### src/rtl/arinc429_pkg.sv
// Shared constants, state/line encodings and the parity helper for the
// ARINC 429 transmit path.
package arinc429_pkg;

  localparam int WORD_BITS = 32;
  localparam int IDX_W     = $clog2(WORD_BITS);

  typedef logic [1:0] state_t;

  localparam state_t IDLE = 2'd0;
  localparam state_t DATA = 2'd1;
  localparam state_t GAP  = 2'd2;

  // Line pair packed as {TxA, TxB}; 2'b11 is never produced.
  typedef logic [1:0] line_t;

  localparam line_t LINE_NULL = 2'b00;
  localparam line_t LINE_HI   = 2'b10;
  localparam line_t LINE_LO   = 2'b01;

  // Bit 31 becomes odd parity over bits 30..0 when enabled.
  function automatic logic [WORD_BITS-1:0] apply_parity(
    input logic [WORD_BITS-1:0] word,
    input logic                 enable
  );
    logic [WORD_BITS-1:0] result;
    result = word;
    if (enable) begin
      result[WORD_BITS-1] = ~^word[WORD_BITS-2:0];
    end
    return result;
  endfunction

endpackage

### src/rtl/arinc429_tx_fifo_if.sv
// Host-side word interface and line/status outputs of the ARINC 429
// transmitter; master is the host, slave is the transmitter.
interface arinc429_tx_fifo_if
  import arinc429_pkg::*;
#(
  parameter int DEPTH = 8
);

  localparam int CNT_W = $clog2(DEPTH + 1);

  logic [WORD_BITS-1:0] data_in;
  logic                 wr_en;
  logic                 speed_hi;
  logic                 full;
  logic [CNT_W-1:0]     fifo_count;
  logic                 ovf;
  logic                 busy;
  logic                 tx_done;
  logic                 TxA;
  logic                 TxB;

  modport master (
    output data_in, wr_en, speed_hi,
    input  full, fifo_count, ovf, busy, tx_done, TxA, TxB
  );

  modport slave (
    input  data_in, wr_en, speed_hi,
    output full, fifo_count, ovf, busy, tx_done, TxA, TxB
  );

endinterface

### src/rtl/arinc429_word_fifo.sv
// Show-ahead synchronous FIFO holding each queued word together with its
// speed bit; writes while full and pops while empty are ignored.
module arinc429_word_fifo #(
  parameter  int DEPTH = 8,
  parameter  int WIDTH = 33,
  localparam int AW    = $clog2(DEPTH),
  localparam int CW    = $clog2(DEPTH + 1)
) (
  input  logic             clk,
  input  logic             rst_n,
  input  logic             wr_en,
  input  logic [WIDTH-1:0] wr_data,
  input  logic             rd_en,
  output logic [WIDTH-1:0] rd_data,
  output logic [CW-1:0]    count,
  output logic             full,
  output logic             empty
);

  logic [WIDTH-1:0] mem [DEPTH];
  logic [AW-1:0]    wr_ptr;
  logic [AW-1:0]    rd_ptr;
  logic             push;
  logic             pop;

  assign full    = (count == CW'(DEPTH));
  assign empty   = (count == '0);
  assign push    = wr_en && !full;
  assign pop     = rd_en && !empty;
  assign rd_data = mem[rd_ptr];

  // Pointers wrap naturally because DEPTH is a power of two.
  always_ff @(posedge clk or negedge rst_n) begin
    if (!rst_n) begin
      wr_ptr <= '0;
      rd_ptr <= '0;
      count  <= '0;
    end else begin
      if (push) begin
        wr_ptr <= wr_ptr + AW'(1);
      end
      if (pop) begin
        rd_ptr <= rd_ptr + AW'(1);
      end
      case ({push, pop})
        2'b10:   count <= count + CW'(1);
        2'b01:   count <= count - CW'(1);
        default: count <= count;
      endcase
    end
  end

  always_ff @(posedge clk) begin
    if (push) begin
      mem[wr_ptr] <= wr_data;
    end
  end

endmodule

### src/rtl/arinc429_tx_fifo.sv
// ARINC 429 transmitter: word FIFO, IDLE/DATA/GAP sequencer, serialiser and
// bipolar return-to-zero line encoder with registered TxA/TxB.
module arinc429_tx_fifo
  import arinc429_pkg::*;
#(
  parameter int CLKS_PER_BIT_HI = 240,
  parameter int CLKS_PER_BIT_LO = 1920,
  parameter int GAP_BITS        = 4,
  parameter int DEPTH           = 8,
  parameter int PAR_MODE        = 1
) (
  input  logic                Clk,
  input  logic                Rst_n,
  arinc429_tx_fifo_if.slave   bus
);

  localparam int CPB_MAX = (CLKS_PER_BIT_HI > CLKS_PER_BIT_LO) ?
                           CLKS_PER_BIT_HI : CLKS_PER_BIT_LO;
  localparam int CW      = $clog2(GAP_BITS * CPB_MAX + 1);
  localparam int CNT_W   = $clog2(DEPTH + 1);

  localparam logic [CW-1:0] HI_LAST     = CW'(CLKS_PER_BIT_HI - 1);
  localparam logic [CW-1:0] LO_LAST     = CW'(CLKS_PER_BIT_LO - 1);
  localparam logic [CW-1:0] HI_HALF     = CW'(CLKS_PER_BIT_HI / 2);
  localparam logic [CW-1:0] LO_HALF     = CW'(CLKS_PER_BIT_LO / 2);
  localparam logic [CW-1:0] GAP_HI_LAST = CW'(GAP_BITS * CLKS_PER_BIT_HI - 1);
  localparam logic [CW-1:0] GAP_LO_LAST = CW'(GAP_BITS * CLKS_PER_BIT_LO - 1);

  state_t               state;
  state_t               state_n;
  logic [CW-1:0]        cnt;
  logic [CW-1:0]        cnt_n;
  logic [IDX_W-1:0]     idx;
  logic [IDX_W-1:0]     idx_n;
  logic [WORD_BITS-1:0] word;
  logic [WORD_BITS-1:0] word_n;
  logic                 spd;
  logic                 spd_n;
  logic                 pop;
  logic [WORD_BITS:0]   head;
  logic [CNT_W-1:0]     count;
  logic                 full;
  logic                 empty;
  logic                 ovf;
  logic [CW-1:0]        bit_last;
  logic [CW-1:0]        gap_last;
  line_t                line_n;
  line_t                line_q;

  arinc429_word_fifo #(
    .DEPTH (DEPTH),
    .WIDTH (WORD_BITS + 1)
  ) u_fifo (
    .clk     (Clk),
    .rst_n   (Rst_n),
    .wr_en   (bus.wr_en),
    .wr_data ({bus.speed_hi, bus.data_in}),
    .rd_en   (pop),
    .rd_data (head),
    .count   (count),
    .full    (full),
    .empty   (empty)
  );

  assign bit_last = spd ? HI_LAST : LO_LAST;
  assign gap_last = spd ? GAP_HI_LAST : GAP_LO_LAST;

  // Sequencer: a pop reloads the serialiser from the FIFO head, both from
  // IDLE and on the final gap cycle so back-to-back words abut exactly.
  always_comb begin
    state_n = state;
    cnt_n   = cnt;
    idx_n   = idx;
    word_n  = word;
    spd_n   = spd;
    pop     = 1'b0;
    case (state)
      IDLE: begin
        if (!empty) begin
          pop = 1'b1;
        end
      end
      DATA: begin
        if (cnt == bit_last) begin
          cnt_n = '0;
          if (idx == IDX_W'(WORD_BITS - 1)) begin
            state_n = GAP;
          end else begin
            idx_n = idx + IDX_W'(1);
          end
        end else begin
          cnt_n = cnt + CW'(1);
        end
      end
      GAP: begin
        if (cnt == gap_last) begin
          cnt_n = '0;
          if (!empty) begin
            pop = 1'b1;
          end else begin
            state_n = IDLE;
          end
        end else begin
          cnt_n = cnt + CW'(1);
        end
      end
      default: begin
        state_n = IDLE;
        cnt_n   = '0;
      end
    endcase
    if (pop) begin
      state_n = DATA;
      cnt_n   = '0;
      idx_n   = '0;
      word_n  = apply_parity(head[WORD_BITS-1:0], PAR_MODE != 0);
      spd_n   = head[WORD_BITS];
    end
  end

  // The line is encoded from the next state so the registered outputs line
  // up with the cell the sequencer is entering.
  always_comb begin
    line_n = LINE_NULL;
    if (state_n == DATA && cnt_n < (spd_n ? HI_HALF : LO_HALF)) begin
      line_n = word_n[idx_n] ? LINE_HI : LINE_LO;
    end
  end

  always_ff @(posedge Clk or negedge Rst_n) begin
    if (!Rst_n) begin
      state  <= IDLE;
      cnt    <= '0;
      idx    <= '0;
      word   <= '0;
      spd    <= 1'b0;
      line_q <= LINE_NULL;
      ovf    <= 1'b0;
    end else begin
      state  <= state_n;
      cnt    <= cnt_n;
      idx    <= idx_n;
      word   <= word_n;
      spd    <= spd_n;
      line_q <= line_n;
      ovf    <= bus.wr_en && full;
    end
  end

  assign bus.TxA        = line_q[1];
  assign bus.TxB        = line_q[0];
  assign bus.busy       = (state == DATA) || (state == GAP);
  assign bus.tx_done    = (state == GAP) && (cnt == gap_last);
  assign bus.full       = full;
  assign bus.fifo_count = count;
  assign bus.ovf        = ovf;

endmodule

### src/flat_wrapper.sv
// flat-port wrapper written by rule: the top's interface ports become plain ports
module arinc429_tx_fifo_flat import arinc429_pkg::*;
#(
  parameter int CLKS_PER_BIT_HI = 240,
  parameter int CLKS_PER_BIT_LO = 1920,
  parameter int GAP_BITS        = 4,
  parameter int DEPTH           = 8,
  parameter int PAR_MODE        = 1
)
  (Clk, Rst_n, bus_data_in, bus_wr_en, bus_speed_hi, bus_full, bus_fifo_count, bus_ovf, bus_busy, bus_tx_done, bus_TxA, bus_TxB);
  arinc429_tx_fifo_if #(.DEPTH(DEPTH)) bus_i ();
  input  logic Clk;
  input  logic Rst_n;
  input wire logic [$bits(bus_i.data_in)-1:0] bus_data_in;
  input wire logic [$bits(bus_i.wr_en)-1:0] bus_wr_en;
  input wire logic [$bits(bus_i.speed_hi)-1:0] bus_speed_hi;
  output wire logic [$bits(bus_i.full)-1:0] bus_full;
  output wire logic [$bits(bus_i.fifo_count)-1:0] bus_fifo_count;
  output wire logic [$bits(bus_i.ovf)-1:0] bus_ovf;
  output wire logic [$bits(bus_i.busy)-1:0] bus_busy;
  output wire logic [$bits(bus_i.tx_done)-1:0] bus_tx_done;
  output wire logic [$bits(bus_i.TxA)-1:0] bus_TxA;
  output wire logic [$bits(bus_i.TxB)-1:0] bus_TxB;
  assign bus_i.data_in = bus_data_in;
  assign bus_i.wr_en = bus_wr_en;
  assign bus_i.speed_hi = bus_speed_hi;
  assign bus_full = bus_i.full;
  assign bus_fifo_count = bus_i.fifo_count;
  assign bus_ovf = bus_i.ovf;
  assign bus_busy = bus_i.busy;
  assign bus_tx_done = bus_i.tx_done;
  assign bus_TxA = bus_i.TxA;
  assign bus_TxB = bus_i.TxB;
  arinc429_tx_fifo #(.CLKS_PER_BIT_HI(CLKS_PER_BIT_HI), .CLKS_PER_BIT_LO(CLKS_PER_BIT_LO), .GAP_BITS(GAP_BITS), .DEPTH(DEPTH), .PAR_MODE(PAR_MODE)) u_core (.Clk(Clk), .Rst_n(Rst_n), .bus(bus_i));
endmodule
### config.mk
export PLATFORM = ihp-sg13g2
export DESIGN_NAME = arinc429_tx_fifo_flat
export DESIGN_NICKNAME = d
export VERILOG_FILES = /design/src/rtl/arinc429_pkg.sv /design/src/rtl/arinc429_tx_fifo_if.sv /design/src/rtl/arinc429_word_fifo.sv /design/src/rtl/arinc429_tx_fifo.sv /design/src/flat_wrapper.sv
export SDC_FILE = /design/constraint.sdc
export NUM_CORES = 1
export LEC_CHECK = 0
export BUFFER_PORTS_ARGS = -buffer_cell sg13g2_buf_1
export CORE_MARGIN = 20
export CORE_UTILIZATION = 53
export DETAILED_ROUTE_END_ITERATION = 6
export GPL_TIMING_DRIVEN = 0
export PLACE_DENSITY_LB_ADDON = 0.15
export REMOVE_ABC_BUFFERS = 1
export SETUP_SLACK_MARGIN = 0.5
export SLEW_MARGIN = 20
export SYNTH_ARGS = -nofsm -noshare
export SYNTH_HDL_FRONTEND = slang
export SYNTH_SLANG_ARGS = --single-unit
### constraint.sdc
create_clock -name Clk -period 2.15 [get_ports Clk]
set_clock_uncertainty 0.15 [all_clocks]
set_input_delay 0.215 -clock Clk [delete_from_list [all_inputs] [get_ports Clk]]
set_output_delay 0.215 -clock Clk [all_outputs]
set_load 0.05 [all_outputs]
==> results.json, run 1 <==
{
  "rr_startpoint": "u_core.cnt[3]",
  "diodes": 0,
  "finalCriticalPeriod_ns": 2.22,
  "vias": 10800,
  "violations": "negative setup slack",
  "required_ns": 2.20,
  "worst_slew_pin_slew_ns": 0.340,
  "path_clk_slew_ns": 0.03,
  "yosysWarnings": 1,
  "cp_slowest_stage_delay_ns": 0.23,
  "cts_tree": "done",
  "drtAntennaViolNets": 0,
  "seqPwrFrac_pct": 45.6,
  "powerDensity_nw_per_um2": 792,
  "die_area_um2": 73800,
  "max_slew_margin_pct": 86.4,
  "die_w_um": 272,
  "p_int_w": 0.0217,
  "n_tap_cell": 0,
  "core_area_um2": 52500,
  "critPathArrivalTime_ns": 2.27,
  "fin_ws_ns": -0.0735,
  "ir_drop_mv": 10.8,
  "combPwrFrac_pct": 35.6,
  "cp_max_fo": 8,
  "dr.pass1.iters": 4,
  "layout-drive-gt1-share_pct": 16.9,
  "p_leak_nw": 1350,
  "crit_chain": "nand4_1, buf_1, buf_1, nor4_1, o21ai_1, mux2_2, buf_1, mux4_1, mux2_1, and3_1, nor4_2, buf_1, nor2_1",
  "finalSetupViolations": 2,
  "slew_violations": 0,
  "finalWeightedCongestion": 0.470,
  "holdPathEnd": "u_core.u_fifo.mem[0][16]",
  "numCtsBuffers": 50,
  "mostFrequentLayoutCell": "dfrbpq_1",
  "clk_latency_ns": 0.32,
  "port_buffers": 44,
  "grt_use_total_pct": 9.31,
  "htreeDepth": 3,
  "hold_path.class": "in -> reg",
  "crit_type": "reg -> reg",
  "setup_tns_ns": -0.115,
  "hold_violations": 0,
  "dieHeight_um": 272,
  "start_util_pct": 54.2,
  "nNetsFinal": 1789,
  "reg2reg_depth": 13,
  "hold_slack_ns": 0.0315,
  "regToRegSetupSlack_ns": -0.07,
  "routed_via_density": 6.13,
  "syn_to_final_growth_pct": 27.3,
  "p_sw_w": 0.00697,
  "pre_cts_ws_ns": -0.942,
  "wl_um": 54300,
  "cap_violations": 0,
  "clock-sinks": 322,
  "worstHoldPathCells": 2,
  "core.rowCount": 60,
  "power_frac_clock_pct": 18.8,
  "yosys_register_bits": 322,
  "slowest_stage": "mux2_2",
  "dpl.hpwl_um": 36700,
  "crit_path_frequent_cell": "buf_1",
  "start_kind": "flop",
  "grt_overflow": 0,
  "yosysSeqAreaShare_pct": 55.5,
  "clk_path_buf_depth": 3,
  "grt_first_pass_wirelength_um": 80100,
  "cp-end-kind": "flop",
  "ios": 46,
  "drv_fanout": 0,
  "syn_inst": 1254,
  "drc": 0,
  "worstHoldStart": "bus_data_in[16]",
  "swShare_pct": 24.3,
  "cts_root_buffer": "buf_8",
  "wl_per_cell_um": 30.9,
  "fmax_mhz": 450,
  "grt_pass1_vias": 11100,
  "status": "finished, violations left",
  "fin_crit_sh_pct": 103,
  "antenna_found_initial": 0,
  "rsz0062_at_grt": "true",
  "r2r_end": "u_core.line_q[1]",
  "synth_area_um2": 28400,
  "yosysUniqueCellTypes": 36,
  "final_cell_mix": "305 x dfrbpq_1, 296 x mux2_1, 256 x tiehi",
  "syn_area_per_cell_um2": 22.7,
  "drtIter0Drc": 580,
  "grt_max_degree": 9
}
## registers in the layout, summed over array words and instances, names as in the netlist, 3 cells and up
| signal | flops |
|---|---|
| u_core.cnt | 13 |
| u_core.word | 32 |
| u_core.u_fifo.rd_ptr | 3 |
| u_core.u_fifo.wr_ptr | 3 |
| u_core.u_fifo.count | 4 |
| u_core.idx | 5 |
| u_core.u_fifo.mem | 256 |
## worst max-delay path by stage
stage,depth (start not counted),from,endpoint
final,13,u_core.cnt[3],u_core.line_q[1]
after floorplan,5,u_core.u_fifo.count[2],u_core.u_fifo.mem[2][0]
after global placement,5,u_core.u_fifo.count[2],u_core.u_fifo.mem[2][25]
after global routing,16,u_core.cnt[0],u_core.line_q[1]
after CTS,13,u_core.u_fifo.count[1],u_core.line_q[1]
after detailed placement,12,u_core.u_fifo.rd_ptr[1],u_core.line_q[0]
## cell usage after synthesis, drive strengths merged
master / number / area [um^2]
a21oi: 21 / 201
inv: 21 / 114
or4: 2 / 29.0
and3: 4 / 50.8
nand3b: 2 / 25.4
xnor2: 35 / 508
or3: 1 / 12.7
a221oi: 34 / 494
nand4: 9 / 98.0
nor4: 13 / 174
or2: 5 / 45.4
mux2: 300 / 5440
a22oi: 7 / 75.9
nor3: 9 / 81.6
nand2: 30 / 221
nor2b: 37 / 343
buf: 133 / 1150
mux4: 38 / 1450
tiehi: 1 / 7.26
and2: 5 / 45.4
xor2: 8 / 116
and4: 5 / 72.6
dfrbpq: 322 / 15800
nor2: 34 / 250
a21o: 8 / 102
nand3: 20 / 181
nand2b: 64 / 581
o21ai: 86 / 780
## per-stage QoR
step | area, um^2 | std cells | util (%) | total power [W]
after floorplan | 29100 | 1376 | - | 0.0195
after global placement | 29400 | 1420 | 56.1 | 0.0215
after detailed placement | 30300 | 1538 | 57.7 | 0.0213
after CTS | 34800 | 1692 | 66.3 | 0.0278
after global routing | 36200 | 1759 | 69.0 | 0.0298
final | 36200 | 1759 | 69.0 | 0.0287
## per-layer routing
| metal | global-route usage (%) | vias to the layer above | wire length [um] |
|---|---|---|---|
| Metal1 | - | 5528 | - |
| Metal2 | 21.9 | 4948 | 28000 |
| Metal3 | 15.6 | 292 | 24300 |
| Metal4 | 0.323 | 6 | 1900 |
| Metal5 | 0 | - | 9 |
## power by group through the flow
stage / registers [W] / clock network [W] / logic, W
CTS: 0.0131 / 0.00543 / 0.00934
detailed placement: 0.0131 / 0 / 0.00816
global placement: 0.0136 / 0 / 0.00796
global route: 0.0133 / 0.00563 / 0.0109
finish: 0.0131 / 0.00540 / 0.0102
floorplan: 0.0132 / 0 / 0.00634
## worst max-delay path: cells and delay by family, from the launching register on
kind | cells | cell delay [ns]
buffers and inverters | 4 | 0.46
AND/OR/NAND/NOR | 5 | 0.69
AO/OA/AOI/OAI | 1 | 0.12
multiplexers | 3 | 0.49
flip-flops | 1 | 0.20
## repair_timing
item	4_1_cts	5_1_grt
endpoints found under the hold margin	2	1
setup endpoints to repair	306	264
hold buffers	2	1
resized for setup	260	129
setup buffers	94	66
pin swaps	57	58
## kinds of logic after synthesis
logic type             after synthesis  share of synthesized area, %
multiplexers                       338                          24.2
flip-flops                         322                          55.5
AND/OR/NAND/NOR                    240                          7.78
AO/OA/AOI/OAI                      156                          5.81
buffers and inverters              154                          4.44
XOR/XNOR                            43                          2.20
other                                1                        0.0255
## layout make-up
type,instances,area [um^2]
Timing Repair Buffer,325,4390
Fill cell,2172,16300
Multi-Input combinational cell,777,11600
Tie cell,256,1860
Clock buffer,58,2430
Inverter,21,118
Sequential cell,322,15800
No activity file was read; power rests on OpenSTA's default activity.
==> run 2, diff against run 1 <==
--- a/config.mk
+++ b/config.mk
@@ -5,10 +5,10 @@
 export SDC_FILE = /design/constraint.sdc
 export NUM_CORES = 1
 export LEC_CHECK = 0
-export BUFFER_PORTS_ARGS = -buffer_cell sg13g2_buf_1
 export CORE_MARGIN = 20
 export CORE_UTILIZATION = 53
 export DETAILED_ROUTE_END_ITERATION = 6
+export DONT_BUFFER_PORTS = 1
 export GPL_TIMING_DRIVEN = 0
 export PLACE_DENSITY_LB_ADDON = 0.15
 export REMOVE_ABC_BUFFERS = 1
==> run 2 against run 1 <==
Compared with the run above:
- the run ends with max-fanout violations, negative setup slack unresolved
- setup slack lost 0.13 ns
- critical path type unchanged
- core utilization grew 6.7 points
- sequential power is essentially flat
- total power grew 6.4%
- routed wire length grew 13%
- critical path depth grew 12
- largest cell class unchanged
- clock power is essentially flat
- sequential share of layout area shrank 3.9 points
==> results.json, run 2 (synthesis gave the netlist of run 1 again) <==
{
  "status": "finished, violations left",
  "violations": "max-fanout violations, negative setup slack",
  "critPathArrivalTime_ns": 2.40,
  "regArea_um2": 15800,
  "grt_max_degree": 67,
  "fin_ws_ns": -0.204,
  "setup_tns_ns": -2.08,
  "drc": 0,
  "slew_violations": 0,
  "antenna_found_initial": 0,
  "stdcell_area_um2": 39700,
  "startpoint": "u_core.u_fifo.count[2]",
  "p_leak_nw": 1250,
  "crit_path_frequent_cell": "buf_1",
  "drtAntennaViolNets": 0,
  "cts_root_buffer": "buf_8",
  "slowest_stage": "dfrbpq_2",
  "fillers": 1785,
  "rr_startpoint": "u_core.u_fifo.count[2]",
  "die_w_um": 272,
  "crit_type": "reg -> reg",
  "routed_via_density": 6.29,
  "rsz0062_at_grt": "true",
  "final_cell_mix": "302 x dfrbpq_1, 296 x mux2_1, 256 x tiehi",
  "utilization_pct": 75.7,
  "grt_pass1_vias": 11400,
  "start_kind": "flop",
  "cp_max_fo": 3,
  "dieHeight_um": 272,
  "cp-end-kind": "flop",
  "dpl_cell_area_um2": 29900,
  "layout-drive-gt1-share_pct": 20.3,
  "grt_first_pass_wirelength_um": 84700,
  "die_area_um2": 73800,
  "multiInputGateArea_um2": 11600,
  "wl_um": 61500,
  "path_clk_slew_ns": 0.03,
  "grt_use_total_pct": 9.84,
  "clock-sinks": 322,
  "largest_reg_flops": 256,
  "diodes": 0,
  "finalSetupViolations": 106,
  "dpl.hpwl_um": 35700,
  "cp_slowest_stage_delay_ns": 0.26,
  "finalWeightedCongestion": 0.467,
  "cts_tree": "done",
  "r2r_end": "u_core.u_fifo.count[3]",
  "endpoint": "u_core.u_fifo.count[3]",
  "required_ns": 2.19,
  "finalCriticalPeriod_ns": 2.35,
  "drtIter0Drc": 718,
  "grt_overflow": 0,
  "mostFrequentLayoutCell": "dfrbpq_1",
  "top_regs": "u_core.u_fifo.mem x256, u_core.word x32, u_core.cnt x13",
  "metal2_length_um": 32200,
  "dr.pass1.iters": 5,
  "metal3_length_um": 25500,
  "reg2reg_depth": 25,
  "regToRegSetupSlack_ns": -0.20,
  "drv_fanout": 1,
  "n_tap_cell": 0,
  "fmax_mhz": 425,
  "ios": 46,
  "htreeDepth": 3,
  "cap_violations": 0,
  "hold_path.class": "in -> reg",
  "max_slew_margin_pct": 82.1,
  "dr_wl_metal4_um": 3860,
  "clk_latency_ns": 0.32,
  "port_buffers": 0,
  "core.rowCount": 60,
  "worst_slew_pin_slew_ns": 0.450,
  "ir_drop_mv": 10.4,
  "powerDensity_nw_per_um2": 767,
  "fin_crit_sh_pct": 109,
  "syn_to_final_growth_pct": 39.8,
  "core_area_um2": 52500,
  "nNetsFinal": 1877,
  "top_register": "u_core.u_fifo.mem",
  "numCtsBuffers": 50,
  "vias": 11600,
  "hold_violations": 0,
  "wl_per_cell_um": 33.3,
  "start_util_pct": 54.2,
  "clk_path_buf_depth": 3
}
==> run 2: changes by cell type in the layout (fill, tap and decap cells not counted), sizes merged <==
cell	change
buf	+57
dlygate4sd3	+31
==> run 2: routing by layer <==
layer / global-route usage (%) / share of wire [%] / up-vias
Metal4: 0.381 / 6.3 / 2
Metal2: 24.4 / 52 / 5450
Metal3: 15.5 / 41 / 464
Metal1: - / - / 5710
Metal5: 0 / 0.026 / -
==> run 2: how the worst min path moves through the flow <==
stage                          startpoint                 endpoint  slack (ns)  depth (start not counted)
after floorplan           u_core.word[31]          u_core.word[31]        0.11                          2
after global placement    u_core.word[31]          u_core.word[31]        0.12                          2
after detailed placement  u_core.word[31]          u_core.word[31]        0.13                          2
after CTS                           Rst_n           u_core.bus.ovf       -0.16                          0
after global routing            bus_wr_en  u_core.u_fifo.wr_ptr[0]        0.05                          5
final                           bus_wr_en  u_core.u_fifo.wr_ptr[0]        0.06                          5
==> run 2: critical path: cells and delay by family, from the launching register on <==
kind,cells,cell delay [ns]
buffers and inverters,21,1.50
and+or+nand+nor,1,0.11
AOI/OAI and AO/OA,3,0.22
DFF,1,0.26
==> run 2: metrics by stage <==
stage | setup slack [ns] | hold WS (ns) | total power [W] | std cells
final | -0.204 | 0.0634 | 0.0305 | 1847
after global routing | -0.312 | 0.0530 | 0.0316 | 1847
after CTS | 0.0402 | -0.160 | 0.0288 | 1762
after detailed placement | -1.11 | 0.131 | 0.0211 | 1481
after global placement | -3.68 | 0.123 | 0.0214 | 1376
after floorplan | -1.48 | 0.112 | 0.0195 | 1376
==> run 2: area by class of cell <==
type	instances	share of cell area (%)
Timing Repair Buffer	413	19.9
Inverter	21	0.292
Tie cell	256	4.68
Sequential cell	322	39.8
Clock buffer	58	6.13
Multi-Input combinational cell	777	29.2
==> run 2: what timing repair did <==
action                                 in CTS  in global routing
setup buffers                             190                 83
hold buffers                               33                  2
setup endpoints to repair                 319                299
endpoints found under the hold margin     326                 66
gates resized for setup                   358                188
pin swaps                                  69                 44
==> run 2: report_power, final <==
group | switching, W | internal [W]
Clock | 0.00183 | 0.00360
Combinational | 0.00460 | 0.00716
Sequential | 0.00124 | 0.0121
==> run 3, diff against run 2 <==
--- a/config.mk
+++ b/config.mk
@@ -9,6 +9,7 @@
 export CORE_UTILIZATION = 53
 export DETAILED_ROUTE_END_ITERATION = 6
 export DONT_BUFFER_PORTS = 1
+export GPL_ROUTABILITY_DRIVEN = 0
 export GPL_TIMING_DRIVEN = 0
 export PLACE_DENSITY_LB_ADDON = 0.15
 export REMOVE_ABC_BUFFERS = 1
@@ -16,4 +17,5 @@
 export SLEW_MARGIN = 20
 export SYNTH_ARGS = -nofsm -noshare
 export SYNTH_HDL_FRONTEND = slang
+export SYNTH_HIERARCHICAL = 1
 export SYNTH_SLANG_ARGS = --single-unit
==> run 3 against run 2 <==
Compared with the run above:
- the run ends with negative setup slack unresolved
- combinational power down 14%
- routed wire length down 13%
- final area down 7.7%
- non-clock buffer count down 154
- worst hold slack better by 0.015 ns
- maximum frequency down 3.1%
- sequential cell count unchanged
- sequential share of layout area up 3.3 points
- via count down 12%
==> results.json, run 3 <==
{
  "status": "finished, violations left",
  "violations": "negative setup slack",
  "diodes": 0,
  "rsz0062_at_grt": "true",
  "top_regs": "u_core/u_fifo/mem x256, u_core/word x32, u_core/cnt x13",
  "cp_slowest_stage_delay_ns": 0.20,
  "finalSetupViolations": 3,
  "final_cell_mix": "313 x dfrbpq_1, 269 x mux2_1, 256 x tiehi",
  "p_sw_w": 0.00676,
  "mostFrequentLayoutCell": "dfrbpq_1",
  "path_buf_inv": 20,
  "crit_path_frequent_cell": "buf_1",
  "metal2_length_um": 27800,
  "hold_path.class": "in -> reg",
  "power_frac_clock_pct": 18.9,
  "seqPwrFrac_pct": 45.8,
  "largest_reg_flops": 256,
  "maxUsedRoutingLayer": "Metal4",
  "synth_area_um2": 29300,
  "wl_um": 53400,
  "p_int_w": 0.0219,
  "cp-end-kind": "flop",
  "fmax_mhz": 412,
  "drtIter0Drc": 487,
  "grt_max_degree": 67,
  "worst_slew_pin_slew_ns": 0.299,
  "slew_violations": 0,
  "syn_area_per_cell_um2": 24.8,
  "fin_crit_sh_pct": 113,
  "worstHoldStart": "bus_wr_en",
  "dpl.hpwl_um": 34900,
  "ios": 46,
  "cts_tree": "done",
  "stdcell_area_um2": 36700,
  "start_util_pct": 54.1,
  "wl_per_cell_um": 32.8,
  "ir_drop_mv": 19.2,
  "cap_violations": 0,
  "powerDensity_nw_per_um2": 781,
  "htreeDepth": 3,
  "cts_root_buffer": "buf_8",
  "hold_violations": 0,
  "core.rowCount": 61,
  "start_kind": "flop",
  "dieHeight_um": 275,
  "routed_via_density": 6.26,
  "path_clk_slew_ns": 0.03,
  "power_w": 0.0287,
  "drc": 0,
  "die_w_um": 275,
  "crit_family": "buffers and inverters",
  "port_buffers": 0,
  "startpoint": "u_core/cnt[0]",
  "grt_pass1_vias": 10600,
  "p_leak_nw": 1450,
  "critPathArrivalTime_ns": 2.48,
  "cp_max_fo": 2,
  "swShare_pct": 23.6,
  "max_slew_margin_pct": 88.1,
  "numCtsBuffers": 50,
  "vias": 10200,
  "fillers": 2226,
  "combPwrFrac_pct": 35.3,
  "yosysWarnings": 5,
  "clk_latency_ns": 0.32,
  "clock-sinks": 322,
  "dr_wl_metal4_um": 2150,
  "drtAntennaViolNets": 0,
  "die_area_um2": 75700,
  "slowest_stage": "and4_2",
  "core_area_um2": 54100,
  "syn_inst": 1181,
  "setup_tns_ns": -0.791,
  "top_register": "u_core/u_fifo/mem",
  "hold_slack_ns": 0.0789,
  "pre_cts_ws_ns": -0.841,
  "dpl_cell_area_um2": 30000,
  "n_tap_cell": 0,
  "dr.pass1.iters": 4,
  "grt_first_pass_wirelength_um": 77600,
  "antenna_found_initial": 0,
  "fin_ws_ns": -0.279,
  "syn_to_final_growth_pct": 25.1,
  "drv_fanout": 0,
  "nNetsFinal": 1659,
  "required_ns": 2.20,
  "metal3_length_um": 23500,
  "grt_overflow": 0,
  "crit_type": "reg -> reg",
  "finalCriticalPeriod_ns": 2.43,
  "clk_path_buf_depth": 3,
  "layout-drive-gt1-share_pct": 16.5,
  "rr_startpoint": "u_core/cnt[0]",
  "grt_use_total_pct": 8.70
}
==> run 3: cell types whose count changed in the layout (fill, tap and decap cells not counted), moves of 22 or more <==
cell / before / now
buf_1: 138 / 100
nand2b_1: 61 / 9
buf_8: 85 / 53
mux2_1: 296 / 269
buf_2: 64 / 25
o21ai_1: 86 / 47
mux4_1: 38 / 65
mux2_2: 4 / 41
a221oi_1: 34 / 12
buf_16: 131 / 94
==> run 3: per-layer routing <==
metal	vias up	global-route usage, %
Metal5	-	0
Metal4	0	0.203
Metal3	277	14.0
Metal2	4705	21.3
Metal1	5217	-
==> run 3: area by class of cell <==
type                       instances  area [um^2]  share of cell area, %
timing repair buffer             259         4750                   12.9
inverter                          32          232                  0.633
clock buffer                      58         2430                   6.64
tie                              256         1860                   5.07
sequential                       322        15800                   43.1
multi-input combinational        702        11600                   31.7
==> run 3: tightest hold or removal path: cells and delay by family <==
| family | cells | cell delay, ns |
|---|---|---|
| simple gates | 1 | 0.09 |
| compound gates | 2 | 0.17 |
==> run 3: final timing paths <==
path                                           to  cells past startpoint  slack [ns]
max                                 u_core/cnt[6]                     25       -0.28
min                        u_core/u_fifo/count[1]                      3        0.08
max reg2reg                         u_core/cnt[6]                     25       -0.28
min reg2reg                       u_core/word[28]                      2        0.14
max in group asynchronous          u_core/bus.ovf                      4        0.72
min in group asynchronous         u_core/word[20]                      2        0.47
==> run 3: through the flow <==
step	utilization, %	instances
5_1_grt	67.8	1629
4_1_cts	64.1	1575
3_3_place_gp	54.2	1312
2_1_floorplan	-	1312
6_report	67.8	1629
3_5_place_dp	55.5	1410
==> run 3: timing repair <==
item / 4_1_cts / 5_1_grt
hold buffers: 34 / 0
resized for setup: 199 / 181
setup buffers: 73 / 43
pin swaps: 35 / 31
setup endpoints to repair: 310 / 300
endpoints found under the hold margin: 328 / 0
==> run 3: power groups by stage <==
stage / clock (W) / combinational [W] / sequential (W)
3_3_place_gp: 0 / 0.00833 / 0.0137
5_1_grt: 0.00565 / 0.0108 / 0.0133
2_1_floorplan: 0 / 0.00702 / 0.0132
3_5_place_dp: 0 / 0.00835 / 0.0132
4_1_cts: 0.00545 / 0.00940 / 0.0131
6_report: 0.00542 / 0.0101 / 0.0131
